This design was run with a modified .lib file in place of the original IHP SG13G2 PDK's. Gate delays, capacitances and power were changed (see the excerpt below), so these are not the results of the original IHP SG13G2. The PDK's .lef, .gds and wire RC files are unchanged.

$ cat config.mk
export PLATFORM = ihp-sg13g2
export DESIGN_NAME = ifq_flat
export DESIGN_NICKNAME = d
export VERILOG_FILES = /design/src/rtl/ifq_if.sv /design/src/rtl/ifq.sv /design/src/flat_wrapper.sv
export SDC_FILE = /design/constraint.sdc
export NUM_CORES = 1
export LEC_CHECK = 0
export ABC_AREA = 1
export BUFFER_PORTS_ARGS = -buffer_cell sg13g2_buf_2
export CORE_UTILIZATION = 55
export DETAILED_ROUTE_END_ITERATION = 10
export LIB_FILES = /design/modified/sg13g2_stdcell_typ_1p20V_25C.lib
export PLACE_DENSITY = 0.88
export SYNTH_ARGS = -nofsm -noshare
export SYNTH_HDL_FRONTEND = slang
export SYNTH_SLANG_ARGS = --single-unit
$ cat constraint.sdc
create_clock -name clk -period 2.6 [get_ports clk]
set_input_delay 0.52 -clock clk [delete_from_list [all_inputs] [get_ports clk]]
set_output_delay 0.52 -clock clk [all_outputs]
set_load 0.01 [all_outputs]
$ cat src/rtl/ifq_if.sv
`default_nettype none
// +--------------------------------------------------------------------------+
// | Module   : ifq_if                                                        |
// | Brief    : Fetch-side and decode-side handshake bundle of the fetch queue |
// | Revision : 1.0                                                           |
// +--------------------------------------------------------------------------+
interface ifq_if #(
  parameter int DEPTH = 4
);
  localparam int PTR_W = $clog2(DEPTH);

  logic          pipe_flush;
  logic [63:0]   if_ifq_pc;
  logic [31:0]   if_ifq_instr;
  logic          if_ifq_bp;
  logic [63:0]   if_ifq_bt;
  logic          if_ifq_valid;
  logic          if_ifq_ready;
  logic [63:0]   ifq_dec_pc;
  logic [31:0]   ifq_dec_instr;
  logic          ifq_dec_bp;
  logic [63:0]   ifq_dec_bt;
  logic          ifq_dec_valid;
  logic          ifq_dec_ready;
  logic [PTR_W:0] ifq_count;

  // Drives fetch data, flush and decode ready; observes the queue outputs.
  modport master (
    output pipe_flush, if_ifq_pc, if_ifq_instr, if_ifq_bp, if_ifq_bt,
           if_ifq_valid, ifq_dec_ready,
    input  if_ifq_ready, ifq_dec_pc, ifq_dec_instr, ifq_dec_bp, ifq_dec_bt,
           ifq_dec_valid, ifq_count
  );

  modport slave (
    input  pipe_flush, if_ifq_pc, if_ifq_instr, if_ifq_bp, if_ifq_bt,
           if_ifq_valid, ifq_dec_ready,
    output if_ifq_ready, ifq_dec_pc, ifq_dec_instr, ifq_dec_bp, ifq_dec_bt,
           ifq_dec_valid, ifq_count
  );
endinterface
`default_nettype wire

$ cat src/rtl/ifq.sv
`default_nettype none
// +--------------------------------------------------------------------------+
// | Module   : ifq                                                           |
// | Brief    : Instruction fetch queue, circular buffer between fetch/decode  |
// | Revision : 1.0                                                           |
// +--------------------------------------------------------------------------+
module ifq #(
  parameter int DEPTH = 4
) (
  input  logic clk,
  input  logic rst_n,
  ifq_if.slave bus
);
  localparam int             PTR_W  = $clog2(DEPTH);
  localparam logic [PTR_W:0] C_FULL = (PTR_W + 1)'(DEPTH);

  logic [63:0]      r_pc_mem    [DEPTH];
  logic [31:0]      r_instr_mem [DEPTH];
  logic             r_bp_mem    [DEPTH];
  logic [63:0]      r_bt_mem    [DEPTH];

  logic [PTR_W-1:0] r_wr_ptr;
  logic [PTR_W-1:0] r_rd_ptr;
  logic [PTR_W:0]   r_count;

  logic w_ready;
  logic w_valid;
  logic w_enq;
  logic w_deq;

  // Handshake flags come only from the registered count, so neither side
  // sees a combinational path from the other.
  assign w_ready = (r_count != C_FULL);
  assign w_valid = (r_count != '0);
  assign w_enq   = bus.if_ifq_valid & w_ready & ~bus.pipe_flush;
  assign w_deq   = w_valid & bus.ifq_dec_ready & ~bus.pipe_flush;

  assign bus.if_ifq_ready  = w_ready;
  assign bus.ifq_dec_valid = w_valid;
  assign bus.ifq_count     = r_count;
  assign bus.ifq_dec_pc    = r_pc_mem[r_rd_ptr];
  assign bus.ifq_dec_instr = r_instr_mem[r_rd_ptr];
  assign bus.ifq_dec_bp    = r_bp_mem[r_rd_ptr];
  assign bus.ifq_dec_bt    = r_bt_mem[r_rd_ptr];

  // Storage carries no reset; the head is don't-care while valid is low.
  always_ff @(posedge clk) begin
    if (w_enq) begin
      r_pc_mem[r_wr_ptr]    <= bus.if_ifq_pc;
      r_instr_mem[r_wr_ptr] <= bus.if_ifq_instr;
      r_bp_mem[r_wr_ptr]    <= bus.if_ifq_bp;
      r_bt_mem[r_wr_ptr]    <= bus.if_ifq_bt;
    end
  end

  always_ff @(posedge clk) begin
    if (!rst_n || bus.pipe_flush) begin
      r_wr_ptr <= '0;
      r_rd_ptr <= '0;
      r_count  <= '0;
    end else begin
      if (w_enq) r_wr_ptr <= r_wr_ptr + PTR_W'(1);
      if (w_deq) r_rd_ptr <= r_rd_ptr + PTR_W'(1);
      case ({w_enq, w_deq})
        2'b10:   r_count <= r_count + (PTR_W + 1)'(1);
        2'b01:   r_count <= r_count - (PTR_W + 1)'(1);
        default: r_count <= r_count;
      endcase
    end
  end
endmodule
`default_nettype wire

$ cat src/flat_wrapper.sv
// flat-port wrapper written by rule: the top's interface ports become plain ports
module ifq_flat 
#(
  parameter int DEPTH = 4
)
  (clk, rst_n, bus_pipe_flush, bus_if_ifq_pc, bus_if_ifq_instr, bus_if_ifq_bp, bus_if_ifq_bt, bus_if_ifq_valid, bus_ifq_dec_ready, bus_if_ifq_ready, bus_ifq_dec_pc, bus_ifq_dec_instr, bus_ifq_dec_bp, bus_ifq_dec_bt, bus_ifq_dec_valid, bus_ifq_count);
  ifq_if #(.DEPTH(DEPTH)) bus_i ();
  input  logic clk;
  input  logic rst_n;
  input wire logic [$bits(bus_i.pipe_flush)-1:0] bus_pipe_flush;
  input wire logic [$bits(bus_i.if_ifq_pc)-1:0] bus_if_ifq_pc;
  input wire logic [$bits(bus_i.if_ifq_instr)-1:0] bus_if_ifq_instr;
  input wire logic [$bits(bus_i.if_ifq_bp)-1:0] bus_if_ifq_bp;
  input wire logic [$bits(bus_i.if_ifq_bt)-1:0] bus_if_ifq_bt;
  input wire logic [$bits(bus_i.if_ifq_valid)-1:0] bus_if_ifq_valid;
  input wire logic [$bits(bus_i.ifq_dec_ready)-1:0] bus_ifq_dec_ready;
  output wire logic [$bits(bus_i.if_ifq_ready)-1:0] bus_if_ifq_ready;
  output wire logic [$bits(bus_i.ifq_dec_pc)-1:0] bus_ifq_dec_pc;
  output wire logic [$bits(bus_i.ifq_dec_instr)-1:0] bus_ifq_dec_instr;
  output wire logic [$bits(bus_i.ifq_dec_bp)-1:0] bus_ifq_dec_bp;
  output wire logic [$bits(bus_i.ifq_dec_bt)-1:0] bus_ifq_dec_bt;
  output wire logic [$bits(bus_i.ifq_dec_valid)-1:0] bus_ifq_dec_valid;
  output wire logic [$bits(bus_i.ifq_count)-1:0] bus_ifq_count;
  assign bus_i.pipe_flush = bus_pipe_flush;
  assign bus_i.if_ifq_pc = bus_if_ifq_pc;
  assign bus_i.if_ifq_instr = bus_if_ifq_instr;
  assign bus_i.if_ifq_bp = bus_if_ifq_bp;
  assign bus_i.if_ifq_bt = bus_if_ifq_bt;
  assign bus_i.if_ifq_valid = bus_if_ifq_valid;
  assign bus_i.ifq_dec_ready = bus_ifq_dec_ready;
  assign bus_if_ifq_ready = bus_i.if_ifq_ready;
  assign bus_ifq_dec_pc = bus_i.ifq_dec_pc;
  assign bus_ifq_dec_instr = bus_i.ifq_dec_instr;
  assign bus_ifq_dec_bp = bus_i.ifq_dec_bp;
  assign bus_ifq_dec_bt = bus_i.ifq_dec_bt;
  assign bus_ifq_dec_valid = bus_i.ifq_dec_valid;
  assign bus_ifq_count = bus_i.ifq_count;
  ifq #(.DEPTH(DEPTH)) u_core (.clk(clk), .rst_n(rst_n), .bus(bus_i));
endmodule
$ cat ihp-sg13g2_excerpts/config.mk
# From ihp-sg13g2/config.mk (excerpt)
# A value set with ?= is a default, which the design's own settings replace.
export DONT_USE_CELLS += \
sg13g2_lgcp_1 \
sg13g2_sighold \
sg13g2_slgcp_1 \
sg13g2_dfrbp_2
export MIN_ROUTING_LAYER    ?= Metal2
export MAX_ROUTING_LAYER    ?= Metal5
$ cat ihp-sg13g2_excerpts/tech.lef
# From ihp-sg13g2/lef/sg13g2_tech.lef (excerpt)
LAYER Metal1
  TYPE ROUTING ;
  DIRECTION HORIZONTAL ;
  PITCH 0.42 ;
  WIDTH 0.16 ;
END Metal1
LAYER Metal2
  TYPE ROUTING ;
  DIRECTION VERTICAL ;
  PITCH 0.48 ;
  WIDTH 0.20 ;
END Metal2
LAYER Metal3
  TYPE ROUTING ;
  DIRECTION HORIZONTAL ;
  PITCH 0.42 ;
  WIDTH 0.20 ;
END Metal3
LAYER Metal4
  TYPE ROUTING ;
  DIRECTION VERTICAL ;
  PITCH 0.48 ;
  WIDTH 0.20 ;
END Metal4
LAYER Metal5
  TYPE ROUTING ;
  DIRECTION HORIZONTAL ;
  PITCH 0.42 ;
  WIDTH 0.20 ;
END Metal5
# From ihp-sg13g2/lef/sg13g2_stdcell.lef (excerpt)
SITE CoreSite
  CLASS CORE ;
  SIZE 0.48 BY 3.78 ;
END CoreSite
$ cat ihp-sg13g2_excerpts/setRC.tcl
# From ihp-sg13g2/setRC.tcl (excerpt)
# Resistance in kohm and capacitance in pF, per um of wire. Final timing uses extracted values instead.
set_layer_rc -layer Metal2 -resistance 2.53519E-03 -capacitance 1.69121E-04
set_layer_rc -layer Metal3 -resistance 1.54329E-03 -capacitance 1.82832E-04
set_layer_rc -layer Metal4 -resistance 6.31424E-04 -capacitance 1.66454E-04
set_layer_rc -layer Metal5 -resistance 6.84051E-04 -capacitance 8.57431E-05
set_wire_rc -signal -resistance 2.07259E-03 -capacitance 1.73072E-04
set_wire_rc -clock -resistance 2.48603E-03 -capacitance 1.44812E-04
$ cat ihp-sg13g2_excerpts/modified/cells.lib
/* modified .lib (not the original values) */
/* An excerpt, not the whole library; the values are the modified ones that the flow read. Cells:
   for some kinds of gate, the type with the most total area after synthesis (run 1). It also covers
   part of the worst setup path after synthesis (run 1). Some of that path's arcs have their delay
   table, with only the index points near the path's slews and loads. The other tables are samples,
   cut to their first index points. Everything else is left out. */
/* /design/modified/sg13g2_stdcell_typ_1p20V_25C.lib (modified) */
library (sg13g2_stdcell_typ_1p20V_25C) {
  delay_model : table_lookup;
  capacitive_load_unit (1,pf);
  leakage_power_unit : "1pW";
  time_unit : "1ns";
  voltage_unit : "1V";
  nom_voltage : 1.2;
  power_lut_template (POWER_7x7ds1) {
    variable_1 : input_transition_time;
    variable_2 : total_output_net_capacitance;
  }
  lu_table_template (TIMING_DELAY_7x7ds1) {
    variable_1 : input_net_transition;
    variable_2 : total_output_net_capacitance;
  }
  power_lut_template (passive_POWER_7x1ds1) {
    variable_1 : input_transition_time;
  }
  cell (sg13g2_a21oi_1) {
    area : 9.072;
    cell_leakage_power : 51.5147;
    pin (Y) {
      direction : "output";
      function : "!((A1*A2)+B1)";
      timing () {
        related_pin : "A1";
        timing_sense : negative_unate;
        timing_type : combinational;
        cell_rise (TIMING_DELAY_7x7ds1) {
          index_1 ("0.0186, 0.0966, 0.174");
          index_2 ("0.001, 0.0234, 0.039");
          values ( \
            "0.0497248, 0.189425, 0.28486", \
            "0.0770067, 0.223832, 0.319716", \
            "0.0919408, 0.252759, 0.349864" \
          );
        }
      }
    }
    pin (A1) {
      direction : "input";
      capacitance : 0.00346601;
    }
    pin (A2) {
      direction : "input";
      capacitance : 0.00350691;
    }
    pin (B1) {
      direction : "input";
      capacitance : 0.00331003;
    }
  }
  cell (sg13g2_buf_1) {
    area : 7.2576;
    pin (X) {
      direction : "output";
      function : "A";
      timing () {
        related_pin : "A";
        timing_sense : positive_unate;
        timing_type : combinational;
        cell_rise (TIMING_DELAY_7x7ds1) {
          index_1 ("0.0186, 0.0966");
          index_2 ("0.001, 0.0234, 0.039");
          values ( \
            "0.0342936, 0.0795673, 0.109635", \
            "0.0572523, 0.102967, 0.133084" \
          );
        }
      }
    }
    pin (A) {
      direction : "input";
      capacitance : 0.00237656;
    }
  }
  cell (sg13g2_buf_16) {
    area : 45.36;
    cell_leakage_power : 484.887;
    pin (X) {
      direction : "output";
      function : "A";
      internal_power () {
        related_pin : "A";
        rise_power (POWER_7x7ds1) {
          index_1 ("0.0186, 0.0966");
          index_2 ("0.001, 0.3744, 0.624");
          values ( \
            "0.0681202, 0.0758064, 0.0763188", \
            "0.067049, 0.0723839, 0.0741545" \
          );
        }
      }
    }
    pin (A) {
      direction : "input";
      capacitance : 0.0179024;
    }
  }
  cell (sg13g2_buf_2) {
    area : 9.072;
    pin (X) {
      direction : "output";
      function : "A";
      timing () {
        related_pin : "A";
        timing_sense : positive_unate;
        timing_type : combinational;
        cell_rise (TIMING_DELAY_7x7ds1) {
          index_1 ("0.0186, 0.0966, 0.174");
          index_2 ("0.001, 0.0468");
          values ( \
            "0.0386871, 0.0870794", \
            "0.0645208, 0.113659", \
            "0.0812358, 0.131396" \
          );
        }
      }
    }
    pin (A) {
      direction : "input";
      capacitance : 0.00275022;
    }
  }
  cell (sg13g2_dfrbpq_1) {
    area : 48.9888;
    cell_leakage_power : 285.889;
    pin (Q) {
      direction : "output";
      function : "IQ";
      timing () {
        related_pin : "CLK";
        timing_sense : non_unate;
        timing_type : rising_edge;
        cell_rise (TIMING_DELAY_7x7ds1) {
          index_1 ("0.0186, 0.0966, 0.174");
          index_2 ("0.001, 0.0234");
          values ( \
            "0.128176, 0.181676", \
            "0.158984, 0.212956", \
            "0.180033, 0.233905" \
          );
        }
      }
    }
    pin (CLK) {
      direction : "input";
      capacitance : 0.00290816;
      internal_power () {
        rise_power (passive_POWER_7x1ds1) {
          index_1 ("0.0186, 0.0966");
          values ( \
            "0.0141399, 0.0136454" \
          );
        }
      }
    }
    pin (D) {
      direction : "input";
      capacitance : 0.0014906;
    }
    pin (RESET_B) {
      direction : "input";
      capacitance : 0.00534099;
    }
    ff (IQ,IQN) {
      clear : "RESET_B'";
      clocked_on : "CLK";
      next_state : "D";
    }
  }
  cell (sg13g2_inv_1) {
    area : 5.4432;
    cell_leakage_power : 23.9412;
    pin (Y) {
      direction : "output";
      function : "!(A)";
      timing () {
        related_pin : "A";
        timing_sense : negative_unate;
        timing_type : combinational;
        cell_rise (TIMING_DELAY_7x7ds1) {
          index_1 ("0.0186, 0.0966");
          index_2 ("0.001, 0.0234, 0.039");
          values ( \
            "0.0131614, 0.054334, 0.0820077", \
            "0.0254934, 0.0815226, 0.110299" \
          );
        }
      }
    }
    pin (A) {
      direction : "input";
      capacitance : 0.00324022;
    }
  }
  cell (sg13g2_nand2_1) {
    area : 7.2576;
    cell_leakage_power : 36.5605;
    pin (Y) {
      direction : "output";
      function : "!(A*B)";
      timing () {
        related_pin : "A";
        timing_sense : negative_unate;
        timing_type : combinational;
        cell_rise (TIMING_DELAY_7x7ds1) {
          index_1 ("0.0186, 0.0966");
          index_2 ("0.001, 0.0234");
          values ( \
            "0.0190831, 0.0729627", \
            "0.0367127, 0.108791" \
          );
        }
      }
    }
    pin (A) {
      direction : "input";
      capacitance : 0.00282821;
    }
    pin (B) {
      direction : "input";
      capacitance : 0.00291856;
    }
  }
  cell (sg13g2_nor2_1) {
    area : 7.2576;
    cell_leakage_power : 29.8525;
    pin (Y) {
      direction : "output";
      function : "!(A+B)";
      timing () {
        related_pin : "A";
        timing_sense : negative_unate;
        timing_type : combinational;
        cell_fall (TIMING_DELAY_7x7ds1) {
          index_1 ("0.0186, 0.0966");
          index_2 ("0.001, 0.0234");
          values ( \
            "0.0274102, 0.0835589", \
            "0.056066, 0.134339" \
          );
        }
      }
    }
    pin (A) {
      direction : "input";
      capacitance : 0.00288865;
    }
    pin (B) {
      direction : "input";
      capacitance : 0.00277311;
    }
  }
  cell (sg13g2_o21ai_1) {
    area : 9.072;
    cell_leakage_power : 68.3856;
    pin (Y) {
      direction : "output";
      function : "!((A1+A2)*B1)";
      timing () {
        related_pin : "A1";
        timing_sense : negative_unate;
        timing_type : combinational;
        cell_rise (TIMING_DELAY_7x7ds1) {
          index_1 ("0.0186, 0.0966, 0.174");
          index_2 ("0.001, 0.0234");
          values ( \
            "0.0594889, 0.199028", \
            "0.08486, 0.227868", \
            "0.101357, 0.252551" \
          );
        }
      }
      internal_power () {
        related_pin : "B1";
        rise_power (POWER_7x7ds1) {
          index_1 ("0.0186, 0.0966, 0.174");
          index_2 ("0.001, 0.0234, 0.039");
          values ( \
            "0.00191602, 0.00249704, 0.00248842", \
            "0.0017425, 0.00223001, 0.0022741", \
            "0.00191025, 0.00206635, 0.00222062" \
          );
        }
      }
    }
    pin (A1) {
      direction : "input";
      capacitance : 0.0032704;
    }
    pin (A2) {
      direction : "input";
      capacitance : 0.00324038;
    }
    pin (B1) {
      direction : "input";
      capacitance : 0.00311334;
    }
  }
  cell (sg13g2_tiehi) {
    area : 7.2576;
    cell_leakage_power : 20.3231;
    pin (L_HI) {
      direction : "output";
      function : "1";
    }
  }
}
Results with the modified .lib:
== Word-level counts from Yosys, hierarchy flattened ==
Memories as Yosys holds them, arrays and structs flattened. A register that Yosys moved wholly into a read port is not among the register bits.
Cells that the tools add are included.

* Bitwise logic cells: 5
* $add $sub $neg: 4
* Equal/unequal tests: 3
* Muxes and demuxes: 11
* Reductions and logical operators: 4

{| class="wikitable"
|+ Operator list
! operator !! count
|-
| two-way mux 2 bit || 8
|-
| case mux 3 bit (2 select lines) || 1
|-
| adder 2 x 1 -> 2 bit (second input constant) || 2
|-
| bitwise AND 1 bit || 4
|-
| adder 3 x 1 -> 3 bit (second input constant) || 1
|-
| != test 3 bit (second input constant) || 1
|-
| nonzero test 3 bit || 1
|-
| subtractor 3 x 1 -> 3 bit (second input constant) || 1
|-
| equality test 2 x 1 -> 1 bit (second input constant) || 1
|-
| equality test 2 bit (second input constant) || 1
|-
| two-way mux 1 bit || 2
|-
| nonzero test 2 bit || 1
|-
| logical NOT 1 bit || 1
|-
| logical OR 1 bit || 1
|-
| inverter 1 bit || 1
|}

* Logic and storage cells: 34
* Flip-flop bits (word level): 7
* Memories: 4
* Output and inout port bits: 166
* Memory bits (writable): 644

{| class="wikitable"
|+ Memory list
! name !! words !! bits a word !! rd ports !! clocked after Yosys merged registers in !! write ports !! RTL line !! source
|-
| u_core.r_bt_mem || 4 || 64 || 1 || 1 || 1 || ifq.sv:20 || <nowiki>logic [63:0] r_bt_mem [DEPTH];</nowiki>
|-
| u_core.r_pc_mem || 4 || 64 || 1 || 1 || 1 || ifq.sv:17 || <nowiki>logic [63:0] r_pc_mem [DEPTH];</nowiki>
|-
| u_core.r_instr_mem || 4 || 32 || 1 || 1 || 1 || ifq.sv:18 || <nowiki>logic [31:0] r_instr_mem [DEPTH];</nowiki>
|-
| u_core.r_bp_mem || 4 || 1 || 1 || 1 || 1 || ifq.sv:19 || <nowiki>logic r_bp_mem [DEPTH];</nowiki>
|}

== Depth between registers and ports, before layout ==
Gate-level depths: netlist (run 1).

* Word-level depth: 5
* Gate-level depth with buffers: 13
* Gate-level depth less buffers: 11

== Worst setup path before layout (run 1) ==
Ideal clock, no wire load.

* Path type: register to output
* Start: register with a tool-made name
* End: output bus_ifq_dec_instr[0]
* Arrival: 0.621 ns
* Required time: 2.080 ns
* Slack: 1.459 ns
* Cell stages (with the launch flop): 7
* Path buffers: 4
* Path through: dfrbpq_1 buf_2 buf_2 buf_2 buf_1 nor2_1 o21ai_1

{| class="wikitable"
|+ RTL lines
! what !! RTL line !! source
|-
| to (decl) || flat_wrapper.sv:19 || <nowiki>output wire logic [$bits(bus_i.ifq_dec_instr)-1:0] bus_ifq_dec_instr;</nowiki>
|}

== Cells and area after synthesis (run 1), for the excerpt's cell types ==
{| class="wikitable"
|+ Instances and area
! cell !! count !! total area (µm²)
|-
| dfrbpq_1 || 653 || 31989.7
|-
| o21ai_1 || 1290 || 11702.9
|-
| buf_16 || 90 || 4082.4
|-
| nand2_1 || 555 || 4028.0
|-
| inv_1 || 340 || 1850.7
|-
| nor2_1 || 161 || 1168.5
|-
| buf_1 || 95 || 689.5
|-
| buf_2 || 14 || 127.0
|-
| a21oi_1 || 1 || 9.1
|-
| tiehi || 1 || 7.3
|-
| other types (8) || 184 || 2511.1
|-
| total || 3384 || 58166.0
|}

== Cell delays on the worst setup path before layout (run 1) ==
Ideal clock, no wire load.

* Path type: register to output
* Launch clock arrival: 0.0000 ns

{| class="wikitable"
|+ Arc by arc
! cell !! timing arc !! edge in and out !! input slew (ns) !! load (pF) !! cell delay (ns)
|-
| dfrbpq_1 || CLK -> Q || rise -> rise || 0.0000 || 0.0028 || 0.1251
|-
| buf_2 || A -> X || rise -> rise || 0.0197 || 0.0205 || 0.0597
|-
| buf_2 || A -> X || rise -> rise || 0.0366 || 0.0325 || 0.0780
|-
| buf_2 || A -> X || rise -> rise || 0.0528 || 0.0275 || 0.0782
|-
| buf_1 || A -> X || rise -> rise || 0.0465 || 0.0286 || 0.0980
|-
| nor2_1 || A -> Y || rise -> fall || 0.0861 || 0.0032 || 0.0595
|-
| o21ai_1 || A1 -> Y || fall -> rise || 0.0372 || 0.0100 || 0.1219
|}

* Arrival: 0.6205 ns
* Required time: 2.0800 ns
* Slack: 1.4595 ns

Results with the modified .lib:
==> results.toml, run 1 <==
[cells_and_area]
n_fill_cell = 4876
area_delta_synth_final_pct = 16.7
finalNetCount = 4767
drive_gt1_share_pct = 12.4
final_cell_mix = "1290 x o21ai_1, 653 x dfrbpq_1, 653 x tiehi"
utilization_pct = 65.1
diodes = 0
final_common_cell = "o21ai_1"

[placement]
dp.final_hpwl_um = 88200
gp_congestion = 0.564
port-buffer-count = 331

[floorplanning]
start_util_pct = 55.8
dieArea_um2 = 130000
core_area_um2 = 104000
rows = 85
die_w_um = 360
num_tap_cells = 0
io-pin-count = 332
die_h_um = 360

[timing]
setup_viol = 0
hold_violations = 0
fin_tns_setup_ps = 0
max-slew-margin-rel_pct = 85.0
holdWs_ps = 230
drv_fanout = 1
final.min_clock_period_ps = 1950
slew_viol_final = 0
finClkSkew_ps = 6.06
timing.fmax_mhz = 513
worst_pin_slew_ps = 376
fin_crit_sh_pct = 74.9
rsz0062_at_grt = "false"

[clock_network]
root_buffer = "buf_16"
cts_setup_buffers = 0
hold_buffers = 0
htreeDepth = 4
cts.path.max_buffers = 3
cts_buffers = 99
cts.sinks = 653
cts_tree = "built"
clkTransAtPathRegs_ps = 20
ctsResizeCount = 0
clk_latency_ps = 230

[yosys]
synth-seq-cells = 653
syn_inst = 3384
synth_seq_area_share_pct = 55.0
synth_cell_types = 18
ys.flop_type = "dfrbpq_1"
netlist_area_um2 = 58200
avgSynthCellArea_um2 = 17.2
yosysWarnings = 1

[power_and_ir_drop]
power_density_nw_per_um2 = 454
p_leak_nw = 1070
vdd_ir_drop_max_mv = 11.8
total_power_mw = 30.8

[route]
drt_iter0_markers = 1635
wl_metal3_um = 55600
drtPass1Iterations = 5
metal4_wirelength_um = 3890
wl_metal2_um = 56800
drt-total-wl_um = 116000
viasPerCell = 5.61
antenna_left = 0
wl_per_cell_um = 25.2
vias = 25900
drc = 0

[worst_setup_path]
required_ps = 2080
critPathSlowestCell = "dfrbpq_1"
reg2reg_depth = 14
path_max_fanout = 8
regToRegEndpoint = "u_core.r_bt_mem[1][17]$_DFFE_PP_"
crit_chain = "inv_1 > buf_2 > buf_1 > buf_1 > buf_1 > buf_1 > o21ai_1 > o21ai_1 > buf_2"
cp-end-kind = "output pin"
r2r_slack_ps = 1090
critPathKind = "register to output pin"
max_stage_delay_ps = 210
path_common_cell = "buf_1"
rr_startpoint = "u_core.bus.ifq_count[0]$_SDFFE_PP0P_"
critPathArrivalTime_ps = 1430
path_buf_inv = 7
cp-start-kind = "register"
critical-path-top-delay-family = "buffers and inverters"

[worst_hold_path]
hold_class = "register to register"
holdPathStages = 2
hold_start = "u_core.r_pc_mem[0][49]$_DFFE_PP_"
whs_endpoint = "u_core.r_pc_mem[0][49]$_DFFE_PP_"

[run]
cap_violations = 0

[status]
violations = "fanout limit"
outcome = "complete, but fails checks"

[global_route]
grt_max_degree = 17
gr-usage-all-layers_pct = 11.4
grt_antenna_before_repair = 0
grt_pass1_wl_um = 179000
grt_pass1_vias = 26100
grt-ovfl-total = 0
[how the worst max path moves through the flow]
stage	endpoint	slack [ps]	depth (start not counted)
after CTS	bus_ifq_dec_instr[27]	600	8
final	bus_ifq_dec_pc[24]	650	9
after floorplan	bus_ifq_dec_instr[0]	1460	6
after global placement	u_core.r_pc_mem[2][14]$_DFFE_PP_	900	9
after global routing	bus_ifq_dec_bt[16]	470	8
after detailed placement	u_core.r_bt_mem[2][23]$_DFFE_PP_	850	9
[metal layers]
| metal | global-route usage, % | share of wire [%] | vias to the layer above |
|---|---|---|---|
| Metal1 | - | - | 13400 |
| Metal4 | 0.139 | 3.3 | 7 |
| Metal2 | 26.4 | 49 | 11700 |
| Metal5 | 0 | 0.036 | - |
| Metal3 | 19.7 | 48 | 796 |
[flip-flops by register name, summed over array words and instances, names as in the netlist, named ones only]
signal                cells
u_core.r_rd_ptr           2
u_core.r_wr_ptr           2
u_core.bus.ifq_count      3
u_core.r_bp_mem           4
u_core.r_instr_mem      128
u_core.r_bt_mem         256
u_core.r_pc_mem         256
[synth_stat cells (14+ instances only)]
cell	number	area share (%)
nand3_1	18	0.28
nand2_2	104	1.9
buf_1	95	1.2
buf_8	38	1.5
buf_16	90	7.0
inv_1	340	3.2
nor2_1	161	2.0
nand2_1	555	6.9
dfrbpq_1	653	55
buf_4	17	0.42
o21ai_1	1290	20
buf_2	14	0.22
[layout make-up]
class	count	area (um^2)	area share (%)
clock buffer	114	5150	7.59
tie	653	4740	6.98
inverter	342	1870	2.76
sequential	653	32000	47.1
timing repair buffer	718	5860	8.64
multi-input combinational	2134	18300	26.9
[tightest hold or removal path, delay by kind of cell (launching register included)]
| family | cells | cell delay [ps] |
|---|---|---|
| compound gates | 1 | 30 |
| simple gates | 1 | 30 |
| flops | 1 | 140 |
[kinds of logic (layout without fill, tap and decap cells)]
logic type             count (synthesis)  after routing  synth area share (%)
flip-flops                           653            653                  55.0
other                                  1            653                0.0125
AND/OR/NAND/NOR                      843            843                  11.2
buffers and inverters                596           1174                  13.6
AO/OA/AOI/OAI                       1291           1291                  20.1
[report_power, final]
part	internal [mW]	switching (mW)
clock network	5.91	3.18
logic	0.719	1.10
registers	19.4	0.448
[metrics by stage]
step	setup slack [ps]	area (um^2)	std cells
6_report	652	67900	4614
5_1_grt	473	67900	4614
4_1_cts	602	67900	4614
3_5_place_dp	854	62700	4500
3_3_place_gp	900	62700	4500
2_1_floorplan	1460	62900	4036
Power figures use the tool's default switching activity.
==> inputs of run 2 (changes only) <==
CORE_UTILIZATION = 53   (was 55)
PLACE_DENSITY = 0.89   (was 0.88)
clock period = 1.55 ns   (was 2.6 ns; I/O delays follow)
Results with the modified .lib:
==> run 2 against run 1 <==
- die area grew 3.4%
- largest cell class unchanged
- worst hold slack worse by 5.2 ps
- via count up 2.1%
- cell count rose by 0.74%
- sequential cell count unchanged
- total power increased by 68%
- the flow still finishes with violations (fanout limit)
- first-iteration DRC count fell by 7.7%
- clock skew is 23 ps higher
- count of clock-buffer cells in the layout unchanged
==> results.toml, run 2 (synthesis gave the netlist of run 1 again) <==
[power_and_ir_drop]
p_leak_nw = 1160
power_density_nw_per_um2 = 752
switching_share_pct = 15.3
p_sw_mw = 7.91
vdd_ir_drop_max_mv = 28.2
total_power_mw = 51.6
pwr-share-seq_pct = 64.6
comb_power_share_pct = 5.9
p_int_mw = 43.7
p_clk_share_pct = 29.5

[cells_and_area]
finish.instance_area_um2 = 68700
final_cell_mix = "1290 x o21ai_1, 653 x tiehi, 651 x dfrbpq_1"
final_common_cell = "o21ai_1"
seqCellArea_um2 = 32000
reg_top3 = "u_core.r_bt_mem: 256 flops, u_core.r_pc_mem: 256 flops, u_core.r_instr_mem: 128 flops"
n_fill_cell = 5177
multi_input_comb_area_um2 = 18300
utilization_pct = 63.1
drive_gt1_share_pct = 14.6
area_delta_synth_final_pct = 18.1
finalNetCount = 4801
diodes = 0

[placement]
port-buffer-count = 331
dp.final_hpwl_um = 88500
gp_congestion = 0.536
placed_area_um2 = 63400
pre_cts_slack_ps = 244

[route]
wl_per_cell_um = 25.0
drtPass1Iterations = 5
drt_iter0_markers = 1509
viasPerCell = 5.69
drt-total-wl_um = 116000
drc = 0
antenna_left = 0
vias = 26400

[floorplanning]
dieArea_um2 = 134000
die_h_um = 366
start_util_pct = 53.5
num_tap_cells = 0
io-pin-count = 332
core_area_um2 = 109000
rows = 87
die_w_um = 366

[clock_network]
root_buffer = "buf_16"
cts.path.max_buffers = 3
clkTransAtPathRegs_ps = 20
cts_buffers = 99
htreeDepth = 4
clk_latency_ps = 240
cts_setup_buffers = 0
cts.sinks = 653
cts_tree = "built"

[worst_setup_path]
path_max_fanout = 8
required_ps = 1240
reg2reg_depth = 12
cp-start-kind = "register"
path_buf_inv = 6
cp-end-kind = "output pin"
rr_startpoint = "u_core.bus.ifq_count[0]$_SDFFE_PP0P_"
critical-path-top-delay-family = "buffers and inverters"
critPathKind = "register to output pin"
r2r_slack_ps = 290
critPathSlowestCell = "dfrbpq_2"
path_common_cell = "buf_2"
max_stage_delay_ps = 150
crit_chain = "inv_2 > buf_8 > buf_8 > buf_2 > buf_2 > o21ai_1 > o21ai_1 > buf_2"
critPathArrivalTime_ps = 1070
regToRegEndpoint = "u_core.r_pc_mem[1][43]$_DFFE_PP_"

[global_route]
gr-usage-all-layers_pct = 11.0
grt-ovfl-total = 0
grt_antenna_before_repair = 1
grt_pass1_wl_um = 178000
grt_pass1_vias = 26000
grt_max_degree = 17

[timing]
worst_pin_slew_ps = 242
fin_tns_setup_ps = 0
setup_ws_ps = 168
finClkSkew_ps = 28.9
final.min_clock_period_ps = 1380
slew_viol_final = 0
fin_crit_sh_pct = 89.2
max-slew-margin-rel_pct = 90.3
timing.fmax_mhz = 724
drv_fanout = 1
hold_violations = 0
setup_viol = 0
rsz0062_at_grt = "true"

[run]
cap_violations = 0

[worst_hold_path]
hold_class = "input pin to register"
holdPathStages = 3
whs_endpoint = "u_core.r_bt_mem[0][23]$_DFFE_PP_"
hold_start = "bus_if_ifq_bt[23]"

[status]
violations = "fanout limit"
outcome = "complete, but fails checks"
==> run 2: final cells by class <==
cell class | instances | share of cell area, %
Timing Repair Buffer | 752 | 9.69
Clock buffer | 114 | 7.50
Inverter | 342 | 2.74
Tie cell | 653 | 6.90
Multi-Input combinational cell | 2134 | 26.6
Sequential cell | 653 | 46.6
==> run 2: metrics by stage <==
step | hold WS [ps] | cells
3_5_place_dp | 229 | 4534
3_3_place_gp | 225 | 4533
4_1_cts | 160 | 4648
5_1_grt | 27.5 | 4648
2_1_floorplan | 217 | 4036
6_report | 225 | 4648
==> run 2: routing by layer <==
metal | part of all wire, % | up-vias | wire length (um) | track usage, %
Metal4 | 4.6 | 5 | 5390 | 0.332
Metal2 | 54 | 12000 | 62200 | 27.8
Metal1 | - | 13500 | - | -
Metal3 | 42 | 935 | 48600 | 16.8
Metal5 | 0.028 | - | 33 | 0
==> run 2: timing repair <==
| action | 4_1_cts | 5_1_grt |
|---|---|---|
| hold buffers | 0 | 0 |
| endpoints found under the setup margin | 10 | 129 |
| pin swaps | 0 | 6 |
| resized for setup | 8 | 42 |
| endpoints found under the hold margin | 0 | 0 |
==> run 2: power groups by stage <==
| stage | clock, mW | sequential (mW) | combinational [mW] |
|---|---|---|---|
| floorplan | 0 | 33.2 | 2.02 |
| global placement | 0 | 33.4 | 2.81 |
| detailed placement | 0 | 33.5 | 2.95 |
| CTS | 15.3 | 33.3 | 3.00 |
| global route | 16.0 | 33.5 | 3.43 |
| finish | 15.2 | 33.4 | 3.04 |
==> run 2: how the worst max path moves through the flow <==
stage                                       to  startpoint  slack (ps)  cells after the start
after floorplan           bus_ifq_dec_instr[0]    register         620                      6
after global placement      bus_ifq_dec_pc[36]    register         270                      8
after detailed placement    bus_ifq_dec_pc[41]    register         240                      8
after CTS                    bus_ifq_dec_bt[6]    register           3                      8
after global routing         bus_ifq_dec_bt[6]    register         -30                      8
final                        bus_ifq_dec_bt[6]    register         170                      8
==> run 2: worst register-to-register path: stages (launching register included) <==
cell and delay, ps:
dfrbpq_1 190, nor2_2 80, nand2_2 30, nand2_2 70, inv_4 30, nand2_2 60
inv_4 30, nand3_1 110, buf_8 90, buf_1 80, buf_1 110, buf_1 120
o21ai_1 120
